### config.mk
export PLATFORM = asap7
export DESIGN_NAME = event_accum
export DESIGN_NICKNAME = d
export VERILOG_FILES = /design/src/rtl/event_accum.sv
export SDC_FILE = /design/constraint.sdc
export NUM_CORES = 1
export LEC_CHECK = 0
export BUFFER_PORTS_ARGS = -buffer_cell BUFx2_ASAP7_75t_R
export CELL_PAD_IN_SITES_DETAIL_PLACEMENT = 1
export CELL_PAD_IN_SITES_GLOBAL_PLACEMENT = 2
export CORE_ASPECT_RATIO = 0.5
export CORE_UTILIZATION = 38
export CORNER = BC
export CTS_CLUSTER_SIZE = 24
export DETAILED_ROUTE_END_ITERATION = 8
export PLACE_DENSITY_LB_ADDON = 0.1
export SYNTH_ARGS = -nofsm -noshare
export SYNTH_HDL_FRONTEND = slang
export SYNTH_SLANG_ARGS = --single-unit
### constraint.sdc
# times in ps, capacitances in fF
create_clock -name clk -period 420 [get_ports clk]
set_input_delay 84 -clock clk [delete_from_list [all_inputs] [get_ports clk]]
set_output_delay 84 -clock clk [all_outputs]
set_load 10 [all_outputs]
### src/rtl/event_accum.sv
// Event accumulator: counts one-cycle source events and issues them one at a time
// to a downstream stage, pacing each issue on a full busy high-then-low handshake.
module event_accum #(
  parameter int unsigned CNT_W = 8
) (
  input  logic             clk,
  input  logic             reset_n,
  input  logic             in_event,
  input  logic             clr,
  input  logic             busy,
  output logic             out_event,
  output logic [CNT_W-1:0] pending,
  output logic             overflow,
  output logic             idle
);

  localparam logic [CNT_W-1:0] CNT_MAX = '1;

  typedef enum logic [1:0] {
    IDLE  = 2'd0,
    ISSUE = 2'd1,
    ARM   = 2'd2,
    DRAIN = 2'd3
  } state_t;

  state_t state;
  state_t state_next;
  logic   dec_c;

  // Issue handshake sequencing; dec_c marks the IDLE->ISSUE cycle
  always_comb begin
    state_next = state;
    dec_c      = 1'b0;
    case (state)
      IDLE: begin
        if ((pending != '0) && !busy) begin
          state_next = ISSUE;
          dec_c      = 1'b1;
        end
      end
      ISSUE: state_next = ARM;
      ARM: begin
        if (busy) state_next = DRAIN;
      end
      DRAIN: begin
        if (!busy) state_next = IDLE;
      end
      default: state_next = IDLE;
    endcase
  end

  always_ff @(posedge clk or negedge reset_n) begin
    if (!reset_n) begin
      state     <= IDLE;
      out_event <= 1'b0;
    end else begin
      state     <= state_next;
      out_event <= (state_next == ISSUE);
    end
  end

  // Saturating counter; clr wins over both increment and decrement
  always_ff @(posedge clk or negedge reset_n) begin
    if (!reset_n) begin
      pending  <= '0;
      overflow <= 1'b0;
    end else if (clr) begin
      pending  <= '0;
      overflow <= 1'b0;
    end else if (in_event && !dec_c) begin
      if (pending == CNT_MAX) begin
        overflow <= 1'b1;
      end else begin
        pending <= pending + CNT_W'(1);
      end
    end else if (dec_c && !in_event) begin
      pending <= pending - CNT_W'(1);
    end
  end

  assign idle = (pending == '0) && (state == IDLE);

endmodule

# Word-level counts from Yosys, hierarchy flattened

Index checks and enable logic that the tools add are counted.

$add $sub $neg: 2
Eq/ne operators: 6
Muxes and demuxes: 13
Reductions and logical operators: 15

Operators by type and width:

| cell                                                                | number |
|---|---|
| 8-bit two-way mux                                                   | 4 |
| 8-bit by 1-bit adder with 8-bit output (second input constant)      | 1 |
| 8-bit == test (second input constant)                               | 1 |
| 8-bit zero test                                                     | 1 |
| 2-bit one-hot mux with 4 select lines                               | 1 |
| 8-bit nonzero test                                                  | 1 |
| 8-bit by 1-bit subtractor with 8-bit output (second input constant) | 1 |
| 2-bit two-way mux                                                   | 3 |
| 1-bit two-way mux                                                   | 5 |
| 2-bit by 1-bit == test with 1-bit output (second input constant)    | 2 |
| 2-bit == test (second input constant)                               | 2 |
| 1-bit logical AND                                                   | 4 |
| 2-bit AND reduction                                                 | 2 |
| 2-bit nonzero test                                                  | 2 |
| 1-bit zero test                                                     | 3 |
| 3-bit inequality test (second input constant)                       | 1 |
| 3-bit nonzero test                                                  | 1 |
| 2-bit zero test                                                     | 1 |

Bits in registers: 12
Input bits: 5
Output and inout bits: 11
Word-level logic and storage cells: 40

# Longest topological paths before layout

Gate-level depths: netlist of the first run.

Depth in word-level cells: 8
Gate-level depth with buffers: 12
Depth with buffers taken out: 10

# Least setup slack after synthesis of the first run

No wires, ideal clock.

Path type: flip-flop to flip-flop
Start: register pending[1]
End: register pending[6]
Setup time: 14.6 ps
Data arrival time: 291.0 ps
Required time: 405.4 ps
Slack: 114.3 ps
Cell stages (with the launch flop): 13
Path buffers: 2
Path through: DFFASRHQNx1 -> BUFx3 -> AND4x2 -> AO211x2 -> BUFx12f -> NAND2x2 -> INVx1 -> FAx1 -> OR5x1 -> AO21x1 -> AO21x1 -> XNOR2x2 -> AND2x2

Word-level cells in the longest chain between the ends: 8
Elaborated cells between the ends (all ways): 17
Classes of those cells: 2 x add/sub; 2 x eq/ne; 6 x mux; 7 x reduce/logical

RTL lines:

| item                                                                                | line | text |
|---|---|---|
| start, declared                                                                     | 12   | `output logic [CNT_W-1:0] pending,` |
| start signal, assigned                                                              | 74   | `pending <= pending + CNT_W'(1);` |
| start signal, assigned                                                              | 77   | `pending <= pending - CNT_W'(1);` |
| branches (longest 8 deep; another with 8-bit by 1-bit subtractor with 8-bit output) | n/a  |  |

Parallel ways; which one is timed is not known. The select of a mux whose other input is x is not followed.
A chain may end at the register's enable or synchronous reset.

# Worst setup path after layout of the first run

Start: register pending[2]
End: register pending[6]

Same word-level chain as after synthesis.

==> flow_results.org, run 1 <==
** Clock tree
- TritonCTS built the clock tree.
- Post-CTS Repair Setup Buffers :: 0
- Latest clock arrival within the worst-skew pair :: 31 ps
- Clock slew at the register clock pins of the worst setup and hold paths :: 19 ps
- The cell sitting at the root of the clock tree is a BUFx2.
- Hold buffers post-CTS :: 0
- CTS H-Tree Depth :: 1
- For this design, the sink count on the clock tree is 12.
- Counting along the longest clock path gives a buffer depth of 2.
- The number of clock buffers added by TritonCTS is 3.
- Post-CTS repair changed the size of 0 cells.

** Cells and area
- Once layout is complete, the cells apart from fillers number approximately 170.
- Net count of the finished layout :: 147
- Post-route standard cell area excluding fillers :: 17.5 sq um
- The number of antenna diodes in the final layout is 0.
- The filler cells instantiated in the layout total 271.
- Layout overhead on the synthesized area :: 11.1%
- In the final layout, the share of cells above drive strength 1 is 34.3%.

** Route
- In the routed design, unresolved DRC markers number 0.
- For this block, the initial DRC count from the detailed router was 47.
- Wire length after detailed routing :: 338 microns
- The detailed router used layers up to and including M5.
- After detailed routing, the number of vias per cell comes to between 6 and 7.
- Wire length on M2 :: 169 microns
- In the detailed route, the total length drawn on M3 is between 100 and 150 microns.
- Drt first pass iters :: 2
- The routed layout has ~1,100 vias.
- Wire segments on M4 add up to 20 microns in the final route.
- Dividing the detail-routed wire length by the instance count gives roughly 2.0 microns.
- Post-route antenna net violation count :: 0

** Power
- IR analysis of the VDD net gives a maximum drop of 2.60 mV.
- Power spread over the standard cell area amounts to 15,800 mW/mm^2.
- The completed layout was analyzed and its total power is ~0.28 mW.
- In this run the static leakage power is 8.84 nW.

** Die
- Count of standard-cell rows :: 16
- Core outline area :: 39.0 sq um
- Once the floorplan was initialized, standard cells occupied 40.3% of the core.
- Die height :: 6.55 microns
- In this run the horizontal extent of the chip is 11.1 microns.
- Full die area :: 72.6 sq um
- Io pins :: 16

** Logic synthesis
- Mean area per synthesized cell :: 0.131 sq um
- For this run, the number of Yosys warnings is 1.
- The synthesized netlist devotes under 10% of its cell area to XOR and XNOR gates.
- DFFASRHQNx1 takes more of the synthesized area than any other cell.
- For this run, the register share of the synthesized area comes to 29.0%.
- Area fraction in and, or, nand and nor cells after synthesis :: 28.8%
- Cell area after synthesis :: ~16 sq um
- In the synthesized netlist the dominant register cell turns out to be DFFASRHQNx1.
- Main combinational cell family by area after synthesis :: simple AND/OR/NAND/NOR gates
- Library cells used by synthesis :: 37
- In the synthesized netlist, the number of instances is 120.
- After synthesis, the cell types taking the most area are DFFASRHQNx1 29%, AND2x2 5.6%, INVx1 4.2%.
- Of the total synthesized cell area, the portion taken by full adders, half adders and majority gates is 1.30%.
- Summing the areas of all compound-gate instances in the mapped netlist gives 25.7% of the synthesized area.
- Async SR Flop Fraction :: 100%
- Of the post-synthesis cell area, the dominant cell type holds around 29%.
- Synth Register Bits :: 12

** Placed design
- At the end of routability-driven placement, the weighted congestion stood at about 0.54.
- Number of buffers added on ports :: 15
- Post-detailed-placement half-perimeter wirelength :: 270 microns
- At the placement stage, the worst setup path has a slack of 87.3 ps.
- In this run the cell area measured after placement is 17.1 sq um.
- Placed Instances :: 168

** Timing
- Once routing completed, OpenROAD measured the worst setup slack at 83.9 ps.
- Minimum clock period after layout :: 336 ps
- The worst pin sits at a relative slew slack of 78.3%.
- Setup violations remaining at the end of the flow were counted as 0.
- The max-slew violation count was 0.
- For this run, the top clock speed supported by timing is approximately 3.0 GHz.
- Maximum clock skew at final layout :: 1.85 ps
- After layout, the worst path uses between 80% and 90% of the clock period.
- Setup TNS :: 0 ps
- Setup repair after global routing left no endpoint under its margin.
- At the pin with the least slew margin, the transition time is 69.6 ps.
- The count of final hold-check violations is 0.

** Global routing
- Maximum number of pins on one net before global-route repair :: 13
- Global-route wire length before repair :: 538 microns
- Global routing consumed, over all layers together, 6.00% of the routing resources.
- The via count of the first global-routing pass was 1,063.
- Aggregate global routing overflow :: 0

** Critical path
- For this design, the slowest cell found on the critical path is DFFASRHQNx1.
- Startpoint class of the critical path :: flip-flop
- Largest fanout on the critical path :: 11
- By startpoint and endpoint, the worst setup path is classified as flip-flop to flip-flop.
- Worst stage delay on the critical path :: 71 ps
- Data on the critical path is required at its endpoint by roughly 440 ps.
- Cell-by-cell trace of the critical path :: AND4x2 > AO211x2 > NAND2x2 > INVx1 > FAx1 > OR5x1 > AO21x1 > AO21x1 > XNOR2x2 > AND2x2
- Most used cell, CP :: AO21x1
- The worst setup path is captured at a flip-flop.
- Data arrives at the worst endpoint at 357 ps.

** Status
- Run status :: finished clean

** Flow run
- Count of max-cap constraint violations :: 0

** Min path
- Type of the most critical hold path :: flip-flop to flip-flop
==> final cells by class <==
cell class | count | area, sq um | share of cell area, %
Inverter | 16 | 0.714 | 4.09
Multi-Input combinational cell | 81 | 9.24 | 53.0
Clock buffer | 4 | 0.394 | 2.26
Sequential cell | 12 | 4.55 | 26.1
Tap cell | 32 | 0.933 | 5.35
Timing Repair Buffer | 15 | 1.09 | 6.27
Tie cell | 12 | 0.525 | 3.01
==> metal layers <==
| layer | global-route usage (%) | vias to the layer above |
|---|---|---|
| M1 | - | 444 |
| M2 | 15.6 | 648 |
| M6 | 0 | 0 |
| M4 | 2.46 | 10 |
| M3 | 10.2 | 45 |
| M7 | 0 | - |
| M5 | 1.04 | 0 |
==> per-stage QoR <==
step,util (%),hold WS [ps]
2_1_floorplan,-,42.3
3_3_place_gp,43.8,44.4
3_5_place_dp,43.8,44.8
4_1_cts,44.8,44.8
5_1_grt,44.8,46.3
6_report,44.8,44.5
==> sequential cells by signal, summed over array words and instances (netlist names) <==
name / count
out_event: 1
pending: 8
state: 2
overflow: 1
==> kinds of logic after synthesis <==
logic type	Yosys count
DFF	12
adders and majority gates	1
other	1
xor gates and xnor gates	3
AOI/OAI and AO/OA	31
buffers and inverters	26
and+or+nand+nor	46
==> layout by cell type (no fill, tap or decap) <==
| cell type | Yosys | routed |
|---|---|---|
| AO211x2 | 1 | 1 |
| DFFASRHQNx1 | 12 | 12 |
| AOI21x1 | 4 | 4 |
| OR4x1 | 5 | 5 |
| AND5x1 | 2 | 2 |
| OR5x1 | 2 | 2 |
| BUFx8 | 0 | 1 |
| AO31x2 | 2 | 2 |
| BUFx2 | 3 | 18 |
| NAND3x1 | 1 | 1 |
| OA21x2 | 6 | 6 |
| OR3x1 | 5 | 5 |
| OA31x2 | 1 | 1 |
| NAND2x2 | 1 | 1 |
| FAx1 | 1 | 1 |
| XNOR2x2 | 3 | 3 |
| NOR3x1 | 1 | 1 |
| OR3x2 | 1 | 1 |
| TIEHIx1 | 1 | 12 |
| OAI21x1 | 5 | 5 |
| AO32x1 | 1 | 1 |
| AOI22x1 | 1 | 1 |
| AO22x1 | 2 | 2 |
| INVx2 | 1 | 1 |
| NAND2x1 | 5 | 5 |
| NOR2x1 | 5 | 5 |
| AOI221x1 | 2 | 2 |
| OR2x2 | 1 | 1 |
| INVx1 | 15 | 15 |
| AO21x1 | 6 | 6 |
| AND3x1 | 3 | 3 |
| AND2x2 | 10 | 10 |
| AND4x2 | 2 | 2 |
| AND4x1 | 2 | 2 |
==> worst paths after layout <==
check / from / endpoint / slack [ps] / cells after the start
setup / recovery: pending[2] / pending[6] / 84 / 10
hold / removal: state[1] / state[0] / 44 / 1
min in group asynchronous: reset_n / pending[0] / 53 / 1
setup reg to reg: pending[2] / pending[6] / 84 / 10
hold reg to reg: state[1] / state[0] / 44 / 1
max in group asynchronous: reset_n / pending[4] / 356 / 1
==> worst max-delay path: cells and delay by family, from the launching register on <==
family	cells	cell delay, ps
compound gates	3	72
flops	1	71
fa+ha+maj	1	29
simple gates	4	110
buf+inv	1	19
xor+xnor	1	21
==> power breakdown <==
group	switching, mW	internal, mW	total [mW]	leakage, nW
Clock	0.0163	0.0203	0.0366	0.283
Combinational	0.0965	0.0705	0.167	7.28
Sequential	0.0245	0.0482	0.0727	1.28
Total	0.137	0.139	0.276	8.84
==> cell usage after synthesis, types with 3 or more instances <==
library cell  instances
OAI21x1               5
INVx1                15
AND2x2               10
AO21x1                6
NAND2x1               5
BUFx2                 3
XNOR2x2               3
NOR2x1                5
AOI21x1               4
OR4x1                 5
OA21x2                6
DFFASRHQNx1          12
BUFx3                 3
AND3x1                3
OR3x1                 5
Power figures use the tool's default switching activity.
==> inputs of run 2 (changes only) <==
==> constraint.sdc (replaced) <==
# times in ps, capacitances in fF
create_clock -name clk -period 310 [get_ports clk]
set_input_delay 62 -clock clk [delete_from_list [all_inputs] [get_ports clk]]
set_output_delay 62 -clock clk [all_outputs]
set_load 10 [all_outputs]
==> run 2 against run 1 <==
Wire length grew 2.1%. Sequential share of layout area shrank 1.0 points. First-iteration DRC count fell by 66%. Hold slack worse by 13 ps. Largest power group unchanged. Combinational power is 57% higher. Clock power up 33%. Setup slack got worse by 49 ps. Global-route usage grew 0.30 points. Total power is 41% higher.
==> flow_results.org, run 2 (synthesis gave the netlist of run 1 again) <==
** Route
- After detailed routing, the number of vias per cell comes to 6.58.
- For this run, design rule violations remaining after detail routing come to 0.
- Per-cell routed wire length :: 1.92 microns
- Post-route antenna net violation count :: 0
- Drt first pass iters :: 3
- Wire length after detailed routing :: 345 microns
- Starting DRT DRC Count :: 16
- Total number of vias :: between 1,000 and 1,500

** Placed design
- Final weighted congestion of routability-driven global placement :: around 0.53
- Post-detailed-placement half-perimeter wirelength :: 280 microns
- In this run the tool buffered the top-level ports with 15 buffer cells.

** Flow run
- Across the run, the number of max-cap violations was 0.

** Timing
- The clock period could shrink to 275 ps.
- Number of failing hold endpoints at the final stage :: 0
- For the pin with the worst max-slew slack, the measured transition is 52.4 ps.
- Maximum operating frequency :: between 3 and 4 GHz
- Setup TNS :: 0 ps
- Setup repair after global routing left no endpoint under its margin.
- The max-slew violation count is 0.
- Max transition margin :: 83.6%
- Setup violations, final :: 0
- Maximum clock skew at final layout :: between 1.5 and 2 ps
- Post-route fraction of the period consumed by the critical path :: 88.7%

** Global routing
- The first global-routing pass estimated 559 microns of wire.
- GRT Util Overall :: ~6.3%
- The via count of the first global-routing pass came to 1,120.
- Entering global routing, the biggest net connects 13 pins.
- Aggregate global routing overflow :: 0

** Clock tree
- CTS max path bufs :: 2
- CTS H-Tree Depth :: 1
- Hold buffers post-CTS :: 0
- After clock tree synthesis, the clock-pin slew on the worst setup and hold paths is 18 ps.
- TritonCTS built the clock tree.
- Once the clock tree was built, the resizer swapped 0 gates to a different size.
- The clock drives 12 sinks.
- Post-CTS Repair Setup Buffers :: 0
- Num CTS Buffers :: 3
- Latest clock arrival within the worst-skew pair :: ~31 ps
- In this run the clock root is driven by a BUFx2.

** Power
- Of the total power, the clock network draws between 10% and 20%.
- Switching power as a share of total power :: 48.8%
- Sequential cells account for ~20% of the total power.
- Combinational share of power :: 67.5%
- Leakage power of the design :: roughly 9.7 nW
- Ratio of total power to cell area :: around 21,000 mW/mm^2
- Switching power :: 0.190 mW
- Highest ir drop seen on vdd :: between 3 and 4 mV
- The internal power of the cells totals 0.199 mW.

** Die
- Die boundary width :: between 10 and 15 microns
- The floorplan step defined a die boundary enclosing slightly above 70 sq um.
- Initial core utilization :: 40.3%
- Count of standard-cell rows :: 16
- Core outline area :: between 30 and 40 sq um
- Die height :: ~6.5 microns
- During I/O placement, the number of pins put on the boundary was 16.

** Critical path
- The worst setup path is of the flip-flop to flip-flop kind.
- Data on the critical path arrives at its endpoint at 295 ps.
- Startpoint class of the critical path :: flip-flop
- Critical Path Sink Type :: flip-flop
- Timing endpoint of the critical path :: pending[6]
- In this run the critical register-to-register path is launched from pending[7].
- Number of cells traversed by the worst register-to-register path :: 10
- STA puts the critical path data required time at 330 ps.
- Slack of the worst reg-to-reg path :: 35 ps
- The endpoint identified for the worst register-to-register timing path is pending[6].
- Largest fanout on the critical path :: 5
- Critical path launch point :: pending[7]

** Cells and area
- Leading cell type in the layout, fill and taps excluded :: BUFx2
- Flip-flop count of the largest register after layout :: 8
- Number of inserted filler cells in the final layout :: 278
- Cells fill between 40 and 50% of the core in the end.
- The post-route netlist has 37.8% of its cells at a drive strength greater than 1.
- In the final layout, the registers with the most flip-flops are pending x8, state x2.
- Layout overhead on the synthesized area :: 15.6%
- Register containing the most flip-flops in the final layout :: pending
- Ant. Diodes :: 0
- Net count of the finished layout :: 155
- Leaving out fill and tap cells, the most frequent cells in the layout are 18 x BUFx2, 15 x INVx1, 12 x DFFASRHQNx1, 12 x TIEHIx1, 10 x AND2x2.

** Status
- Run status :: finished clean

** Min path
- Type of the most critical hold path :: primary input to asynchronous set/reset pin
[run 2: worst max-delay path: stages (launching register included)]
cell         delay (ps)
DFFASRHQNx1          57
AND4x2               35
AO211x2              25
NAND2x2               7
INVx1                11
FAx1                 26
OR5x1                37
AO21x1               16
AO21x1               15
XNOR2x2              20
AND2x2               14
[run 2: area by class of cell]
cell class | count | area [sq um] | area share [%]
multi-input combinational | 81 | 9.24 | 50.9
sequential | 12 | 4.55 | 25.1
timing repair buffer | 23 | 1.79 | 9.88
tap | 32 | 0.933 | 5.14
inverter | 16 | 0.714 | 3.94
tie | 12 | 0.525 | 2.89
clock buffer | 4 | 0.394 | 2.17
[run 2: stage by stage]
step	worst slack, ps	hold slack [ps]	power (mW)	instance area [sq um]	instances
3_3_place_gp	41.9	44.0	0.341	17.8	176
6_report	35.0	31.8	0.389	18.2	180
5_1_grt	26.6	31.8	0.403	18.2	180
3_5_place_dp	37.6	45.4	0.341	17.8	176
2_1_floorplan	4.31	42.3	0.311	16.2	131
4_1_cts	35.5	32.1	0.390	18.2	180
[run 2: layer usage]
metal  track usage (%)  up-vias  wire, microns
M5                1.10        0              7
M2                16.6      660            170
M3                10.5       55            139
M4                2.57       10             28
M6                   0        0              0
M1                   -      459              -
M7                   0        -              0
[run 2: worst min path at each step]
| stage | cells past startpoint | end | from | slack [ps] |
|---|---|---|---|---|
| final | 1 | pending[2] | reset_n | 32 |
| after global routing | 1 | state[0] | reset_n | 32 |
| after CTS | 1 | pending[2] | reset_n | 32 |
| after detailed placement | 1 | state[0] | state[1] | 45 |
| after floorplan | 1 | state[0] | state[1] | 42 |
| after global placement | 1 | state[0] | state[1] | 44 |
[run 2: power groups by stage]
| stage | clock network, mW | registers [mW] | logic (mW) |
|---|---|---|---|
| 6_report | 0.0487 | 0.0780 | 0.263 |
| 4_1_cts | 0.0496 | 0.0780 | 0.263 |
| 5_1_grt | 0.0509 | 0.0789 | 0.273 |
| 3_5_place_dp | 0 | 0.0794 | 0.262 |
| 2_1_floorplan | 0 | 0.0786 | 0.233 |
| 3_3_place_gp | 0 | 0.0792 | 0.262 |
==> inputs of run 3 (changes only) <==
--- a/config.mk
+++ b/config.mk
@@ -13,7 +13,7 @@
 export CORNER = BC
 export CTS_CLUSTER_SIZE = 24
 export DETAILED_ROUTE_END_ITERATION = 8
-export PLACE_DENSITY_LB_ADDON = 0.1
+export PLACE_DENSITY_LB_ADDON = 0.08
 export SYNTH_ARGS = -nofsm -noshare
 export SYNTH_HDL_FRONTEND = slang
 export SYNTH_SLANG_ARGS = --single-unit
==> run 3 against run 2 <==
Sequential power about the same. Total power about the same. Sequential share of layout area unchanged. Global-route usage is 0.36 points higher. Setup slack got worse by 1.1 ps. Clock power is 1% lower. Design area unchanged. Via count is 1.4% higher. Clock-buffer cell count unchanged. Largest power group unchanged. Highest routed layer unchanged.
==> flow_results.org, run 3 (synthesis gave the netlist of run 1 again) <==
** Power
- Sequential cells burn 20.0% of the power.
- Combinational share of power :: 67.6%
- VDD sags by at most 3.80 mV.
- Internal power comes to 0.199 mW.
- Clock share of power :: 12.4%
- Summing internal, switching and leakage power gives about 0.39 mW.
- Power spread over the standard cell area amounts to 21,500 mW/mm^2.
- In this run the static leakage power is a little under 10 nW.
- In this run switching power makes up 48.9% of total power.
- For this design the total switching power over the nets is roughly 0.19 mW.

** Critical path
- The largest individual stage delay along the critical path comes from the cell DFFASRHQNx1.
- By instance count, the cell type seen most on the critical path is AO21x1.
- WP data arrival :: 295 ps
- The critical path is of the flip-flop to flip-flop type.
- Largest fanout on the critical path :: 5
- The largest single stage delay on the critical path is 57 ps.
- Family of cells with the greatest summed delay on the critical path :: simple AND/OR/NAND/NOR gates
- STA classifies the critical path startpoint as a flip-flop.
- The number of buffers and inverters on the critical path is 1.
- STA classifies the critical path endpoint as a flip-flop.
- STA puts the critical path data required time at 329 ps.
- Cell-by-cell trace of the critical path :: AND4x2 > AO211x2 > NAND2x2 > INVx1 > FAx1 > OR5x1 > AO21x1 > AO21x1 > XNOR2x2 > AND2x2

** Timing
- Setup violations, final :: 0
- Setup TNS :: 0 ps
- Post-route fraction of the period consumed by the critical path :: 89.1%
- At the pin with the least slew margin, the transition time is between 50 and 60 ps.
- Max transition margin :: 83.7%
- The max-slew violation count was 0.
- Final hold slack :: 31.3 ps
- Minimum clock period after layout :: around 280 ps
- Across the routed clock network, the largest skew measured is ~2.5 ps.
- For this run, the top clock speed supported by timing is between 3 and 4 GHz.
- The count of final hold-check violations was 0.
- Setup repair after global routing missed its margin :: false
- Setup slack closes at 33.9 ps.

** Clock tree
- Counting the buffers created by CTS gives 3.
- Number of sinks driven by the clock tree :: 12
- The clock passes through at most 2 buffers.
- Buffers added to address setup during post-CTS repair amount to 0.
- The later pin in the worst-skew pair is clocked with a latency of 31 ps.
- PostCTS Resize Cnt :: 0
- TritonCTS built the clock tree.
- Clock root buffer master :: BUFx2
- Hold buffers post-CTS :: 0
- In this run the number of H-tree levels came out at 1.
- Clock-pin slew was measured on the worst setup and hold paths at 18 ps.

** Route
- Summed over all layers, the routed wires come to 359 microns.
- The first routing iteration left 21 violations.
- Total number of vias :: between 1,000 and 1,500
- The detail route stage leaves a number of antenna-violating nets equal to 0.
- For this run, design rule violations remaining after detail routing come to 0.
- For this block, wires on M2 add up to 179 microns.
- Detailed routing placed a total of about 150 microns of wire on M3.
- M4 wirelength from detailed routing :: 20 microns
- Via density per instance :: roughly 6.7
- After detailed routing, the average wire length per cell comes to 1.99 microns.
- Drt first pass iters :: 4

** Cells and area
- Share of post-route cells with drive strength above 1 :: between 30% and 40%
- The repair_antennas step left the layout with diodes totalling 0.
- Counting flops per register, the top entry is pending.
- The area growth from synthesis to layout is 15.6%.
- Net count of the finished layout :: 155
- The register with the most flip-flops in the layout has 8 of them.
- Leaving out fill and tap cells, the most frequent cells in the layout are 18 x BUFx2, 15 x INVx1, 12 x DFFASRHQNx1, 12 x TIEHIx1, 10 x AND2x2.
- Final Util :: 46.6%
- Leading cell type in the layout, fill and taps excluded :: BUFx2
- Biggest registers after layout :: pending x8, state x2

** Status
- Run status :: finished clean

** Min path
- Type of the most critical hold path :: primary input to asynchronous set/reset pin

** Die
- For this design the top-level I/O count stands at 16.
- The floorplan step defined a core boundary enclosing 39.0 sq um.
- Die height :: 6.55 microns
- Full die area :: 72.6 sq um
- Initial core utilization :: 40.3%
- Die boundary width :: approximately 11 microns
- Count of standard-cell rows :: 16

** Global routing
- Aggregate global routing overflow :: 0
- The first global-routing pass estimated ~590 microns of wire.
- Global routing consumed, over all layers together, 6.66% of the routing resources.
- The via count of the first global-routing pass came to 1,146.
- Maximum number of pins on one net before global-route repair :: 13

** Placed design
- Input and output buffers added on the ports amount to 15.
- OpenSTA, run right after detailed placement, puts the worst setup slack at 36.9 ps.
- The congestion estimate from routability-driven global placement came to 0.521.
- The HPWL after detailed placement is ~300 microns.

** Flow run
- The tool flagged a number of max-cap violations equal to 0.
[run 3: power by group through the flow]
| stage | logic [mW] | clock network [mW] | registers (mW) |
|---|---|---|---|
| floorplan | 0.233 | 0 | 0.0786 |
| global placement | 0.262 | 0 | 0.0793 |
| detailed placement | 0.263 | 0 | 0.0795 |
| CTS | 0.264 | 0.0490 | 0.0781 |
| global route | 0.274 | 0.0511 | 0.0792 |
| finish | 0.263 | 0.0482 | 0.0780 |
[run 3: metal layers]
| metal | global-route usage [%] | share of wire, % | vias up |
|---|---|---|---|
| M6 | 0 | 0 | 0 |
| M5 | 1.16 | 2.2 | 0 |
| M1 | - | - | 459 |
| M7 | 0 | 0 | - |
| M3 | 11.4 | 42 | 49 |
| M2 | 17.5 | 50 | 679 |
| M4 | 2.40 | 5.6 | 13 |
[run 3: per-stage QoR]
step	instance area, sq um	std cells
5_1_grt	18.2	180
3_3_place_gp	17.8	176
2_1_floorplan	16.2	131
3_5_place_dp	17.8	176
4_1_cts	18.2	180
6_report	18.2	180
[run 3: path summary, 6_finish.rpt]
path,start,endpoint,slack [ps],cells after the start
worst max-delay path,pending[7],pending[6],34,10
worst min-delay path,reset_n,overflow,31,1
worst max register to register,pending[7],pending[6],34,10
worst min register to register,state[1],state[0],45,1
max in group asynchronous,reset_n,pending[6],267,1
min in group clk,clr,pending[4],44,2
[run 3: worst register-to-register path, stage delays in order, from the launching register on]
cell	delay, ps
DFFASRHQNx1	57
AND4x2	35
AO211x2	25
NAND2x2	8
INVx1	12
FAx1	26
OR5x1	37
AO21x1	16
AO21x1	15
XNOR2x2	20
AND2x2	14
[run 3: layout make-up]
class	count	area, sq um
clock buffer	4	0.394
tie	12	0.525
inverter	16	0.714
timing repair buffer	23	1.79
sequential	12	4.55
multi-input combinational	81	9.24
fill	277	20.8
tap	32	0.933
